File: config.mk
export PLATFORM = asap7
export DESIGN_NAME = ms_wdog
export DESIGN_NICKNAME = d
export VERILOG_FILES = /design/src/rtl/ms_wdog_pkg.sv /design/src/rtl/ms_wdog.sv
export SDC_FILE = /design/constraint.sdc
export NUM_CORES = 1
export LEC_CHECK = 0
export BUFFER_PORTS_ARGS = -buffer_cell BUFx2_ASAP7_75t_R
export CAP_MARGIN = 20
export CORE_ASPECT_RATIO = 1.4
export CORE_MARGIN = 1
export CORE_UTILIZATION = 45
export CORNER = TC
export DETAILED_ROUTE_END_ITERATION = 12
export HOLD_SLACK_MARGIN = 2.0
export PLACE_DENSITY = 0.85
export SLEW_MARGIN = 0
export SYNTH_ARGS = -nofsm -noshare
export SYNTH_HDL_FRONTEND = slang
export SYNTH_SLANG_ARGS = --single-unit
File: constraint.sdc
# times in ps, capacitances in fF
create_clock -name clk -period 310 [get_ports clk]
set_clock_uncertainty 15 [all_clocks]
set_input_delay 15.5 -clock clk [delete_from_list [all_inputs] [get_ports clk]]
set_output_delay 15.5 -clock clk [all_outputs]
set_load 2 [all_outputs]
File: src/rtl/ms_wdog_pkg.sv
// ms_wdog shared definitions: FSM state encoding and status-word
// bit positions used by the watchdog and its register view.
package ms_wdog_pkg;

    typedef enum logic [1:0] {
        IDLE    = 2'd0,
        RUN     = 2'd1,
        EXPIRED = 2'd2
    } state_e;

    localparam int EN_BIT  = 31;
    localparam int EXP_BIT = 30;
    localparam int FC_HI   = 29;
    localparam int FC_LO   = 22;

endpackage

File: src/rtl/ms_wdog.sv
// ms_wdog: millisecond watchdog. A write of {enable, timeout} arms the
// counter, each ms_tick decrements it while running, and running out
// raises a registered one-cycle trig pulse plus a level expired flag.
// Ports: clk, rst (sync, active-high), ms_tick, wr, data_in[31:0],
//        data_out[31:0] (status), trig, expired.
// Option: MS_WDOG_FIRECNT_EN adds a saturating 8-bit fire counter in
//         data_out[29:22], cleared only by rst (needs CNT_W <= 22).
module ms_wdog
    import ms_wdog_pkg::*;
#(
    parameter int CNT_W = 16
) (
    input  logic        clk,
    input  logic        rst,
    input  logic        ms_tick,
    input  logic        wr,
    input  logic [31:0] data_in,
    output logic [31:0] data_out,
    output logic        trig,
    output logic        expired
);

    state_e             state_q, state_d;
    logic [CNT_W-1:0]   count_q, count_d;
    logic               trig_q, trig_d;
    logic               run_tick;

    // Timeout bits above the counter width and below bit 31 are don't-care.
    logic unused_data_in;
    assign unused_data_in = ^data_in[30:CNT_W];

    assign run_tick = ms_tick && (state_q == RUN);

    always_ff @(posedge clk) begin
        if (rst) begin
            state_q <= IDLE;
            count_q <= '0;
            trig_q  <= 1'b0;
        end else begin
            state_q <= state_d;
            count_q <= count_d;
            trig_q  <= trig_d;
        end
    end

    // A write always takes precedence over a coincident tick, so a kick
    // in the same cycle as the final tick never produces trig.
    always_comb begin
        state_d = state_q;
        count_d = count_q;
        trig_d  = 1'b0;
        priority case (1'b1)
            wr && data_in[EN_BIT]: begin
                state_d = RUN;
                count_d = data_in[CNT_W-1:0];
            end
            wr: begin
                state_d = IDLE;
                count_d = '0;
            end
            run_tick && (count_q > CNT_W'(1)): begin
                count_d = count_q - CNT_W'(1);
            end
            run_tick: begin
                count_d = '0;
                state_d = EXPIRED;
                trig_d  = 1'b1;
            end
            default: ;
        endcase
    end

    assign trig    = trig_q;
    assign expired = (state_q == EXPIRED);

`ifdef MS_WDOG_FIRECNT_EN
    logic [7:0] fire_q;

    // trig_d is high exactly on the RUN -> EXPIRED transition.
    always_ff @(posedge clk) begin
        if (rst) begin
            fire_q <= '0;
        end else if (trig_d && (fire_q != 8'hFF)) begin
            fire_q <= fire_q + 8'd1;
        end
    end
`endif

    always_comb begin
        data_out              = '0;
        data_out[CNT_W-1:0]   = count_q;
`ifdef MS_WDOG_FIRECNT_EN
        data_out[FC_HI:FC_LO] = fire_q;
`endif
        data_out[EN_BIT]      = (state_q == RUN);
        data_out[EXP_BIT]     = expired;
    end

endmodule

# Word level (Yosys, flattened, before mapping)
# Index checks and enable logic that the tools add are counted.
[totals]
register_bits = 19
latchBits = 0
mem_bits_rw = 0
mem_bits_ro = 0
inputBits = 36
output_inout_bits = 34
mem_count = 0
[classes]
n_addsub = 1
mul = 0
div = 0
magnitude_cmp = 1
n_eq_ne = 3
n_shift = 0
muxes = 9
bitwise = 1
reduce_logical = 9
[op_table]
columns = ["operator", "count"]
rows = [
  ["2-to-1 mux 16 bit", 4],
  ["greater-than comparator 16 x 1 -> 1 bit (second input constant)", 1],
  ["subtractor 16 x 1 -> 16 bit (second input constant)", 1],
  ["2-to-1 mux 1 bit", 5],
  ["AND reduction 2 bit", 2],
  ["nonzero test 4 bit", 1],
  ["OR reduction 4 bit", 1],
  ["logical AND 1 bit", 3],
  ["inequality test 3 bit (second input constant)", 1],
  ["nonzero test 3 bit", 1],
  ["OR reduction 3 bit", 1],
  ["== test 2 x 1 -> 1 bit (second input constant)", 1],
  ["== test 2 bit (second input constant)", 1],
  ["NOT 1 bit", 1],
]

# Longest topological paths before layout
# Gate-level depths: netlist of run 1.
[depth]
depth_word = 6
mapped_depth = 8
mapped_depth_nobuf = 5

# Worst setup path before layout of run 1
# Ideal clock, no wire load.
[synth_timing]
kind = "reg-to-reg"
from = "reg count_q[4]"
to = "reg count_q[14]"
setup_time_ps = 6.8
arrival_ps = 269.2
setup_slack_ps = 19.0
path_stages_with_launch = 8
path_buffers = 2
synth_period_minus_slack_ps = 291.0
cell_sequence = "DFFHQNx1 -> AND4x2 -> AND4x1 -> BUFx6f -> NOR2x2 -> BUFx6f -> AO221x1 -> OA211x2"
[synth_via]
elab_chain_cells = 5
elab_cells_between_ends = 7
cone_classes = "add/sub: 1; order compare: 1; mux: 3; reduce/logical: 2"
[synth_rtl]
columns = ["item", "line", "text"]
rows = [
  ["start, declared", "ms_wdog.sv:24", "logic [CNT_W-1:0] count_q, count_d;"],
  ["start signal, assigned", "ms_wdog.sv:41", "count_q <= count_d;"],
  ["greater-than comparator 16 x 1 -> 1 bit", "ms_wdog.sv:61", "run_tick && (count_q > CNT_W'(1)): begin"],
  ["logical AND 1 bit", "ms_wdog.sv:61", ""],
  ["2-to-1 mux 16 bit (3 in a row)", "ms_wdog.sv:52", "priority case (1'b1)"],
]
# Parallel ways exist; a longest one is shown, timed or not.
# A chain may end at the register's enable or synchronous reset.

# Final worst setup path of run 1
[layout_timing]
from = "reg count_q[7]"
to = "reg count_q[3]"
[layout_via]
elab_chain_cells = 5
elab_cells_between_ends = 6
cone_classes = "order compare: 1; mux: 3; reduce/logical: 2"
[layout_rtl]
columns = ["item", "line"]
rows = [
  ["greater-than comparator 16 x 1 -> 1 bit (*)", "ms_wdog.sv:61"],
  ["logical AND 1 bit (*)", "ms_wdog.sv:61"],
  ["2-to-1 mux 16 bit (3 in a row)", "ms_wdog.sv:52"],
]
# Mark *: on every way between the ends. The rest lies on a longest branch, timed or not.

==> impl_metrics.toml, run 1 <==
[place]
dpl.cell_count = 253
gp_congestion = 0.4960
hpwl_um = 321.6
dp_slack_ps = 18.83
portBuffers = 40

[cts]
clkTransAtPathRegs_ps = 37
cts_tree = "built"
cts.sink_count = 19
cts_buffers = 3
htree_num_levels = 1
insertion_delay_ps = 47
ctsResizeCount = 0
cts_root_buffer = "BUFx2"
clockBufferDepth = 2

[setup_path]
crit_type = "reg -> reg"
endpoint_kind = "flip-flop"
worst_path_largest_cell_delay_ps = 75
cp.arrival_ps = 329
crit_chain = "AND4x2, AND4x1, NOR2x2, AO221x2, OA211x2"
crit_path_start_kind = "flip-flop"
cp_slowest_cell = "DFFHQNx1"
worstPathRequired_ps = 340
critPathMaxFanout = 16
reg2reg_depth = 5

[sta]
hold_viol_final = 0
worst_slack_ps = 11.53
worst_slew_pin_slew_ps = 107.9
tns_ps = 0
period_needed_ps = 298.5
grt_setup_unrepaired = "false"
slew_headroom_pct = 66.28
fmax_mhz = 3350
finalCritPeriodShare_pct = 96.28
finalSetupViolCount = 0
drv_slew = 0

[run_status]
outcome = "completed"

[yosys]
ys_types = 28
syn_area_um2 = 18.98
yosysWarnings = 1
synthCells = 157
synthFlopType = "DFFHQNx1"
yosys-top-cells-count = "INVx1 (22), BUFx2 (20), DFFHQNx1 (19)"
avgSynthCellArea_um2 = 0.1209
synth_area_leaders = "DFFHQNx1 (29%), BUFx2 (7.7%), AND3x1 (6.0%)"
async_flop_share_pct = 0
synth_most_common_cell = "INVx1"
synth_top_area_share_pct = 29.19
ys_ff_latch = 19
yosysTopAreaCell = "DFFHQNx1"
ys_seq_area_share_pct = 29.19

[finish]
drive_gt1_share_pct = 55.00
finalNonFillerCells = 276
final_util_pct = 60.36
antenna_cells = 0
area_delta_synth_final_pct = 31.11
n_fill_cell = 260
fin_nets = 257

[routing]
wire_per_inst_um = 1.580
drt-initial-drc-count = 33
drt-total-wl_um = 436
vias_per_cell = 6.029
dr_wl_m3_um = 224
num_vias = 1664
wl_m2_um = 149
wl_m4_um = 31
drc = 0
drt_first_pass_iters = 2
ant_nets = 0

[grt]
grt_max_degree = 17
grt_pass1_vias = 1672
grt_use_total_pct = 7.361
grt_first_pass_wirelength_um = 698
gr-total-overflow = 0

[floorplanning]
die-area_um2 = 72.53
core-area_um2 = 41.23
core.rowCount = 28
dieWidth_um = 7.489
ioPinCount = 70
die_h_um = 9.685
start_util_pct = 46.04

[flow_run]
drv_cap = 0

[pwr]
p_per_area_mw_per_mm2 = 8011
total_power_mw = 0.1994
power.leakage_nw = 21.63
ir_drop_uv = 3943

[worst_hold_path]
hold_path_depth = 5
hold_class = "in -> reg"
==> worst paths after layout <==
path                                start                 endpoint  slack (ps)
setup / recovery  count_q[7]$_SDFFE_PP0P_  count_q[3]$_SDFFE_PP0P_          12
hold / removal                 data_in[5]  count_q[5]$_SDFFE_PP0P_           4
setup reg to reg  count_q[7]$_SDFFE_PP0P_  count_q[3]$_SDFFE_PP0P_          12
hold reg to reg   state_q[1]$_SDFFE_PP0P_  state_q[1]$_SDFFE_PP0P_          73
==> per-stage QoR <==
stage          hold slack, ps  instance area [um2]
5_1_grt                 2.682                24.89
3_3_place_gp            19.83                23.08
4_1_cts                 2.405                24.89
2_1_floorplan          -4.791                19.55
6_report                3.501                24.89
3_5_place_dp            20.22                23.08
==> cells by family after synthesis <==
logic type,share of synthesized area [%]
other,0.2304
XOR/XNOR,5.914
AO/OA/AOI/OAI,27.73
buffers and inverters,15.51
AND/OR/NAND/NOR,21.43
flip-flops,29.19
==> state kept, by name, indices dropped and copies added, names as in the netlist <==
name,count
count_q,16
state_q,2
trig,1
==> cell type report <==
class                   instances  area (um2)  share of cell area, %
multi-input cells              91       10.45                  42.00
well taps                      56       1.633                  6.561
clock buffers                   4      0.4228                  1.699
tie cells                      14      0.6124                  2.460
repair buffers                 70       5.263                  21.15
inverters                      22      0.9623                  3.866
flip-flops and latches         19       5.540                  22.26
==> power by group <==
| part | total (mW) | internal [mW] | leakage (nW) | switching (mW) |
|---|---|---|---|---|
| clock | 0.0476 | 0.0235 | 0.512 | 0.0241 |
| combinational | 0.0721 | 0.0388 | 16.9 | 0.0333 |
| sequential | 0.0797 | 0.0765 | 4.25 | 0.00316 |
| total | 0.199 | 0.139 | 21.6 | 0.0606 |
==> timing repair <==
| item | CTS | global route |
|---|---|---|
| hold endpoints to repair | 10 | 0 |
| setup buffers | 0 | 0 |
| hold buffers | 19 | 0 |
==> cell usage in the layout (no fill, tap or decap), types with 7 or more instances in the layout <==
master    netlist  routed
BUFx2          20      62
DFFHQNx1       19      19
AND2x2          7       7
BUFx3           1      11
OA211x2         8       8
XNOR2x2         7       7
AND3x1         13      13
AND4x2          7       7
OA21x2          9       9
TIELOx1         1      14
INVx1          22      22
==> critical path: cells and delay by family, from the launching register on <==
family,cells,cell delay (ps)
flip-flops,1,75
AND/OR/NAND/NOR,3,126
AO/OA/AOI/OAI,2,79
==> routing by layer <==
metal	GRT usage [%]	share of wire (%)	vias to the layer above
M5	3.086	7.1	0
M4	2.173	7.1	36
M3	16.43	51	90
M6	0	0	0
M2	13.79	34	877
M7	0	0	-
M1	-	-	661
Power figures use the tool's default switching activity.
==> run 2, diff against run 1 <==
--- a/config.mk
+++ b/config.mk
@@ -5,6 +5,7 @@
 export SDC_FILE = /design/constraint.sdc
 export NUM_CORES = 1
 export LEC_CHECK = 0
+export ABC_AREA = 1
 export BUFFER_PORTS_ARGS = -buffer_cell BUFx2_ASAP7_75t_R
 export CAP_MARGIN = 20
 export CORE_ASPECT_RATIO = 1.4
@@ -13,7 +14,7 @@
 export CORNER = TC
 export DETAILED_ROUTE_END_ITERATION = 12
 export HOLD_SLACK_MARGIN = 2.0
-export PLACE_DENSITY = 0.85
+export PLACE_DENSITY = 0.83
 export SLEW_MARGIN = 0
 export SYNTH_ARGS = -nofsm -noshare
 export SYNTH_HDL_FRONTEND = slang
==> impl_metrics.toml, run 2 <==
[run_status]
outcome = "completed"

[sta]
fmax_mhz = 3526
drv_slew = 0
hold_viol_final = 0
finalCritPeriodShare_pct = 91.48
tns_ps = 0
finalSetupViolCount = 0
slew_headroom_pct = 59.07
grt_setup_unrepaired = "false"
period_needed_ps = 283.6
worst_slack_ps = 26.42
worst_slew_pin_slew_ps = 131.0

[setup_path]
cp.arrival_ps = 304
r2r_start = "count_q[6]$_SDFFE_PP0P_"
critPathMaxFanout = 10
crit_type = "reg -> reg"
startpoint = "count_q[6]$_SDFFE_PP0P_"
crit_path_start_kind = "flip-flop"
worstPathRequired_ps = 330
endpoint_kind = "flip-flop"

[yosys]
yosysWarnings = 1
yosys-top-cells-count = "INVx1 (37), AO21x1 (24), NAND2x1 (24)"
synth_top_area_share_pct = 24.45
synthFlopType = "DFFHQNx1"
synthCells = 213
synth-simple-area-share_pct = 27.35
ys_seq_area_share_pct = 24.45
synth_comb_area_leader = "compound AO/OA/AOI/OAI gates"
ys_types = 22
ys_ff_latch = 19
syn_area_um2 = 22.66
avgSynthCellArea_um2 = 0.1064
synthXorXnorAreaFrac_pct = 1.480
yosysTopAreaCell = "DFFHQNx1"
async_flop_share_pct = 0
synth_area_leaders = "DFFHQNx1 (24%), AOI21x1 (11%), AO21x1 (9.3%)"
synth_most_common_cell = "INVx1"
synth_compound_area_share_pct = 31.40
synth-adder-area-share_pct = 0

[finish]
antenna_cells = 0
largest_register = "count_q"
largest_reg_flops = 16
fin_nets = 318
mostFrequentLayoutCells = "BUFx2 (70), INVx1 (37), NAND2x1 (24), AO21x1 (24), AOI21x1 (22)"
final_util_pct = 60.39
layout_commonest_cell = "BUFx2"
drive_gt1_share_pct = 40.57
area_delta_synth_final_pct = 28.25

[routing]
wire_per_inst_um = 1.311
num_vias = 1842
ant_nets = 0
drt-initial-drc-count = 23
vias_per_cell = 5.402
drt_first_pass_iters = 2
drc = 0
drt-total-wl_um = 447

[cts]
cts_buffers = 3
clkTransAtPathRegs_ps = 34
htree_num_levels = 1
cts_root_buffer = "BUFx2"
cts_tree = "built"
cts.sink_count = 19
clockBufferDepth = 2
ctsResizeCount = 0
insertion_delay_ps = 47

[grt]
grt_first_pass_wirelength_um = 754
gr-total-overflow = 0
grt_max_degree = 19
grt_use_total_pct = 6.845
grt_pass1_vias = 1894

[place]
portBuffers = 40
dp_slack_ps = 29.55
hpwl_um = 348.5
gp_congestion = 0.4866

[pwr]
power.leakage_nw = 22.50
ir_drop_uv = 1698
p_per_area_mw_per_mm2 = 7022

[floorplanning]
start_util_pct = 47.09
core-area_um2 = 48.11
die_h_um = 10.39
die-area_um2 = 83.11
dieWidth_um = 7.996
ioPinCount = 70
core.rowCount = 30

[worst_hold_path]
hold_class = "in -> reg"
hp-start = "data_in[4]"

[flow_run]
drv_cap = 0
[run 2: changes by cell type after synthesis, moves of 8 or more]
cell | previous run | this run
AO21x1 | 2 | 24
NAND2x1 | 2 | 24
AOI21x1 | 3 | 22
INVx1 | 22 | 37
AND3x1 | 13 | 2
OA211x2 | 8 | 0
[run 2: cell type report]
| cell class | count | area, um2 |
|---|---|---|
| tie cells | 14 | 0.6124 |
| inverters | 42 | 1.968 |
| repair buffers | 71 | 5.249 |
| clock buffers | 4 | 0.2916 |
| fillers | 297 | 19.06 |
| multi-input cells | 131 | 13.65 |
| well taps | 60 | 1.750 |
| flip-flops and latches | 19 | 5.540 |
[run 2: what timing repair did]
| action | 4_1_cts | 5_1_grt |
|---|---|---|
| hold buffers | 21 | 5 |
| setup buffers | 0 | 0 |
| hold endpoints to repair | 19 | 5 |
[run 2: cells by family after synthesis]
group,after synthesis
AO/OA/AOI/OAI,69
XOR/XNOR,2
buffers and inverters,62
flip-flops,19
other,1
AND/OR/NAND/NOR,60
[run 2: power breakdown]
group          switching, mW  leakage (nW)  internal (mW)
logic                 0.0482          18.0         0.0362
clock network         0.0236         0.273         0.0132
registers            0.00583          4.27         0.0770
total                 0.0776          22.5          0.126
[run 2: stage by stage]
stage | hold slack, ps | area [um2] | total power [mW] | instances
detailed placement | 40.10 | 26.87 | 0.1650 | 311
finish | 2.066 | 29.06 | 0.2041 | 341
CTS | 2.337 | 28.69 | 0.2032 | 336
global route | 2.209 | 29.06 | 0.2108 | 341
floorplan | 15.76 | 23.23 | 0.1523 | 226
global placement | 39.87 | 26.87 | 0.1641 | 311
[run 2: metal layers]
| layer | track usage [%] | routed length [um] |
|---|---|---|
| M5 | 3.294 | 29 |
| M6 | 0 | 0 |
| M3 | 15.47 | 236 |
| M4 | 1.944 | 30 |
| M7 | 0 | 0 |
| M2 | 12.37 | 150 |
[run 2: final timing paths]
check | to | slack, ps | cells after the start
max | count_q[13]$_SDFFE_PP0P_ | 26 | 7
min | count_q[4]$_SDFFE_PP0P_ | 2 | 5
max reg2reg | count_q[13]$_SDFFE_PP0P_ | 26 | 7
min reg2reg | state_q[1]$_SDFFE_PP0P_ | 49 | 1
[run 2: worst max-delay path, cell delays in order, from the launching register on]
cell and delay, ps:
DFFHQNx1 77, NAND2x2 30, NOR2x2 23, NAND2x2 18, OAI21x1 44, INVx6 30
OAI21x1 18, AOI21x1 14
==> run 3, diff against run 2 <==
--- a/config.mk
+++ b/config.mk
@@ -13,7 +13,7 @@
 export CORE_UTILIZATION = 45
 export CORNER = TC
 export DETAILED_ROUTE_END_ITERATION = 12
-export HOLD_SLACK_MARGIN = 2.0
+export HOLD_SLACK_MARGIN = 3.0
 export PLACE_DENSITY = 0.83
 export SLEW_MARGIN = 0
 export SYNTH_ARGS = -nofsm -noshare
==> impl_metrics.toml, run 3 (same netlist as run 2, synthesis figures left out) <==
[finish]
largest_reg_flops = 16
area_delta_synth_final_pct = 30.50
n_fill_cell = 301
largest_register = "count_q"
drive_gt1_share_pct = 42.01
stdcell_area_um2 = 29.57
mostFrequentLayoutCells = "BUFx2 (77), INVx1 (37), NAND2x1 (24), AO21x1 (24), AOI21x1 (22)"
layout_commonest_cell = "BUFx2"
antenna_cells = 0
fin_nets = 325

[pwr]
seq_power_share_pct = 40.3
netSwitchingFraction_pct = 37.92
internal_power_mw = 0.1275
p_switching_mw = 0.07789
ir_drop_uv = 1694
clkPwrFrac_pct = 17.9
p_per_area_mw_per_mm2 = 6947
combPwrFrac_pct = 41.8
power.leakage_nw = 22.98
total_power_mw = 0.2054

[sta]
slew_headroom_pct = 58.85
drv_slew = 0
worst_slew_pin_slew_ps = 131.7
hold_viol_final = 0
tns_ps = 0
fmax_mhz = 3524
finalSetupViolCount = 0
period_needed_ps = 283.8
grt_setup_unrepaired = "false"
finalCritPeriodShare_pct = 91.54
holdWs_ps = 2.587

[setup_path]
cp.arrival_ps = 304
crit_path_start_kind = "flip-flop"
crit_type = "reg -> reg"
worstPathRequired_ps = 330
cp_slowest_cell = "DFFHQNx1"
startpoint = "count_q[6]$_SDFFE_PP0P_"
critPathMaxFanout = 10
endpoint_kind = "flip-flop"
r2r_start = "count_q[6]$_SDFFE_PP0P_"
crit_chain = "NAND2x2, NOR2x2, NAND2x2, OAI21x1, INVx6, OAI21x1, AOI21x1"
worst_path_largest_cell_delay_ps = 77

[grt]
grt_first_pass_wirelength_um = 768
grt_use_total_pct = 6.965
grt_max_degree = 19
grt_pass1_vias = 1929
gr-total-overflow = 0

[floorplanning]
dieWidth_um = 7.996
core-area_um2 = 48.11
ioPinCount = 70
die-area_um2 = 83.11
start_util_pct = 47.09
die_h_um = 10.39
core.rowCount = 30

[cts]
clkTransAtPathRegs_ps = 34
htree_num_levels = 1
insertion_delay_ps = 47
ctsResizeCount = 0
cts.sink_count = 19
clockBufferDepth = 2
cts_root_buffer = "BUFx2"
cts_buffers = 3
cts_tree = "built"

[routing]
drt-total-wl_um = 453
drc = 0
drt_first_pass_iters = 2
ant_nets = 0
wire_per_inst_um = 1.302
num_vias = 1871
vias_per_cell = 5.376
drt-initial-drc-count = 26

[place]
placed_cell_area_um2 = 26.87
portBuffers = 40
hpwl_um = 348.5
gp_congestion = 0.4866

[flow_run]
drv_cap = 0

[worst_hold_path]
hold_class = "in -> reg"
hp-start = "rst"

[run_status]
outcome = "completed"
-- run 3: cell types whose count changed in the layout (fill, tap and decap cells not counted), sizes merged --
cell / change
BUF: +7
-- run 3: worst paths after layout --
path / endpoint / slack [ps] / cells after the start
max: count_q[12]$_SDFFE_PP0P_ / 26 / 7
min: state_q[0]$_SDFFE_PP0P_ / 3 / 3
max reg2reg: count_q[12]$_SDFFE_PP0P_ / 26 / 7
min reg2reg: state_q[1]$_SDFFE_PP0P_ / 49 / 1
-- run 3: repair_timing --
action                    4_1_cts  5_1_grt
hold buffers                   28        5
setup buffers                   0        0
hold endpoints to repair       19        5
-- run 3: power groups by stage --
stage	combinational [mW]	clock [mW]	sequential (mW)
global placement	0.0782	0	0.0859
floorplan	0.0658	0	0.0865
finish	0.0858	0.0367	0.0829
detailed placement	0.0790	0	0.0860
CTS	0.0850	0.0367	0.0829
global route	0.0900	0.0391	0.0832
-- run 3: layout make-up --
class                   count  area (um2)  share of cell area (%)
tie cells                  14      0.6124                   2.071
inverters                  42       1.968                   6.657
well taps                  60       1.750                   5.917
flip-flops and latches     19       5.540                   18.74
multi-input cells         131       13.65                   46.15
repair buffers             78       5.759                   19.48
clock buffers               4      0.2916                  0.9862
-- run 3: metal layers --
metal / GRT usage (%) / share of wire (%) / up-vias / wire length [um]
M1: - / - / 788 / -
M2: 12.55 / 33 / 952 / 149
M3: 15.99 / 54 / 98 / 243
M4: 1.944 / 7.3 / 33 / 33
M5: 3.092 / 6.0 / 0 / 27
M6: 0 / 0 / 0 / 0
M7: 0 / 0 / - / 0
-- run 3: metrics by stage --
stage / util, % / cells / setup WS, ps
6_report: 61.45 / 348 / 26.22
5_1_grt: 61.45 / 348 / 17.43
4_1_cts: 60.70 / 343 / 28.75
3_5_place_dp: 55.85 / 311 / 29.55
3_3_place_gp: 55.85 / 311 / 32.37
2_1_floorplan: - / 226 / 52.19
-- run 3: worst max-delay path, delay by kind of cell (launching register included) --
family	cells	cell delay [ps]
AO/OA/AOI/OAI	3	75
buffers and inverters	1	30
flip-flops	1	77
AND/OR/NAND/NOR	3	71
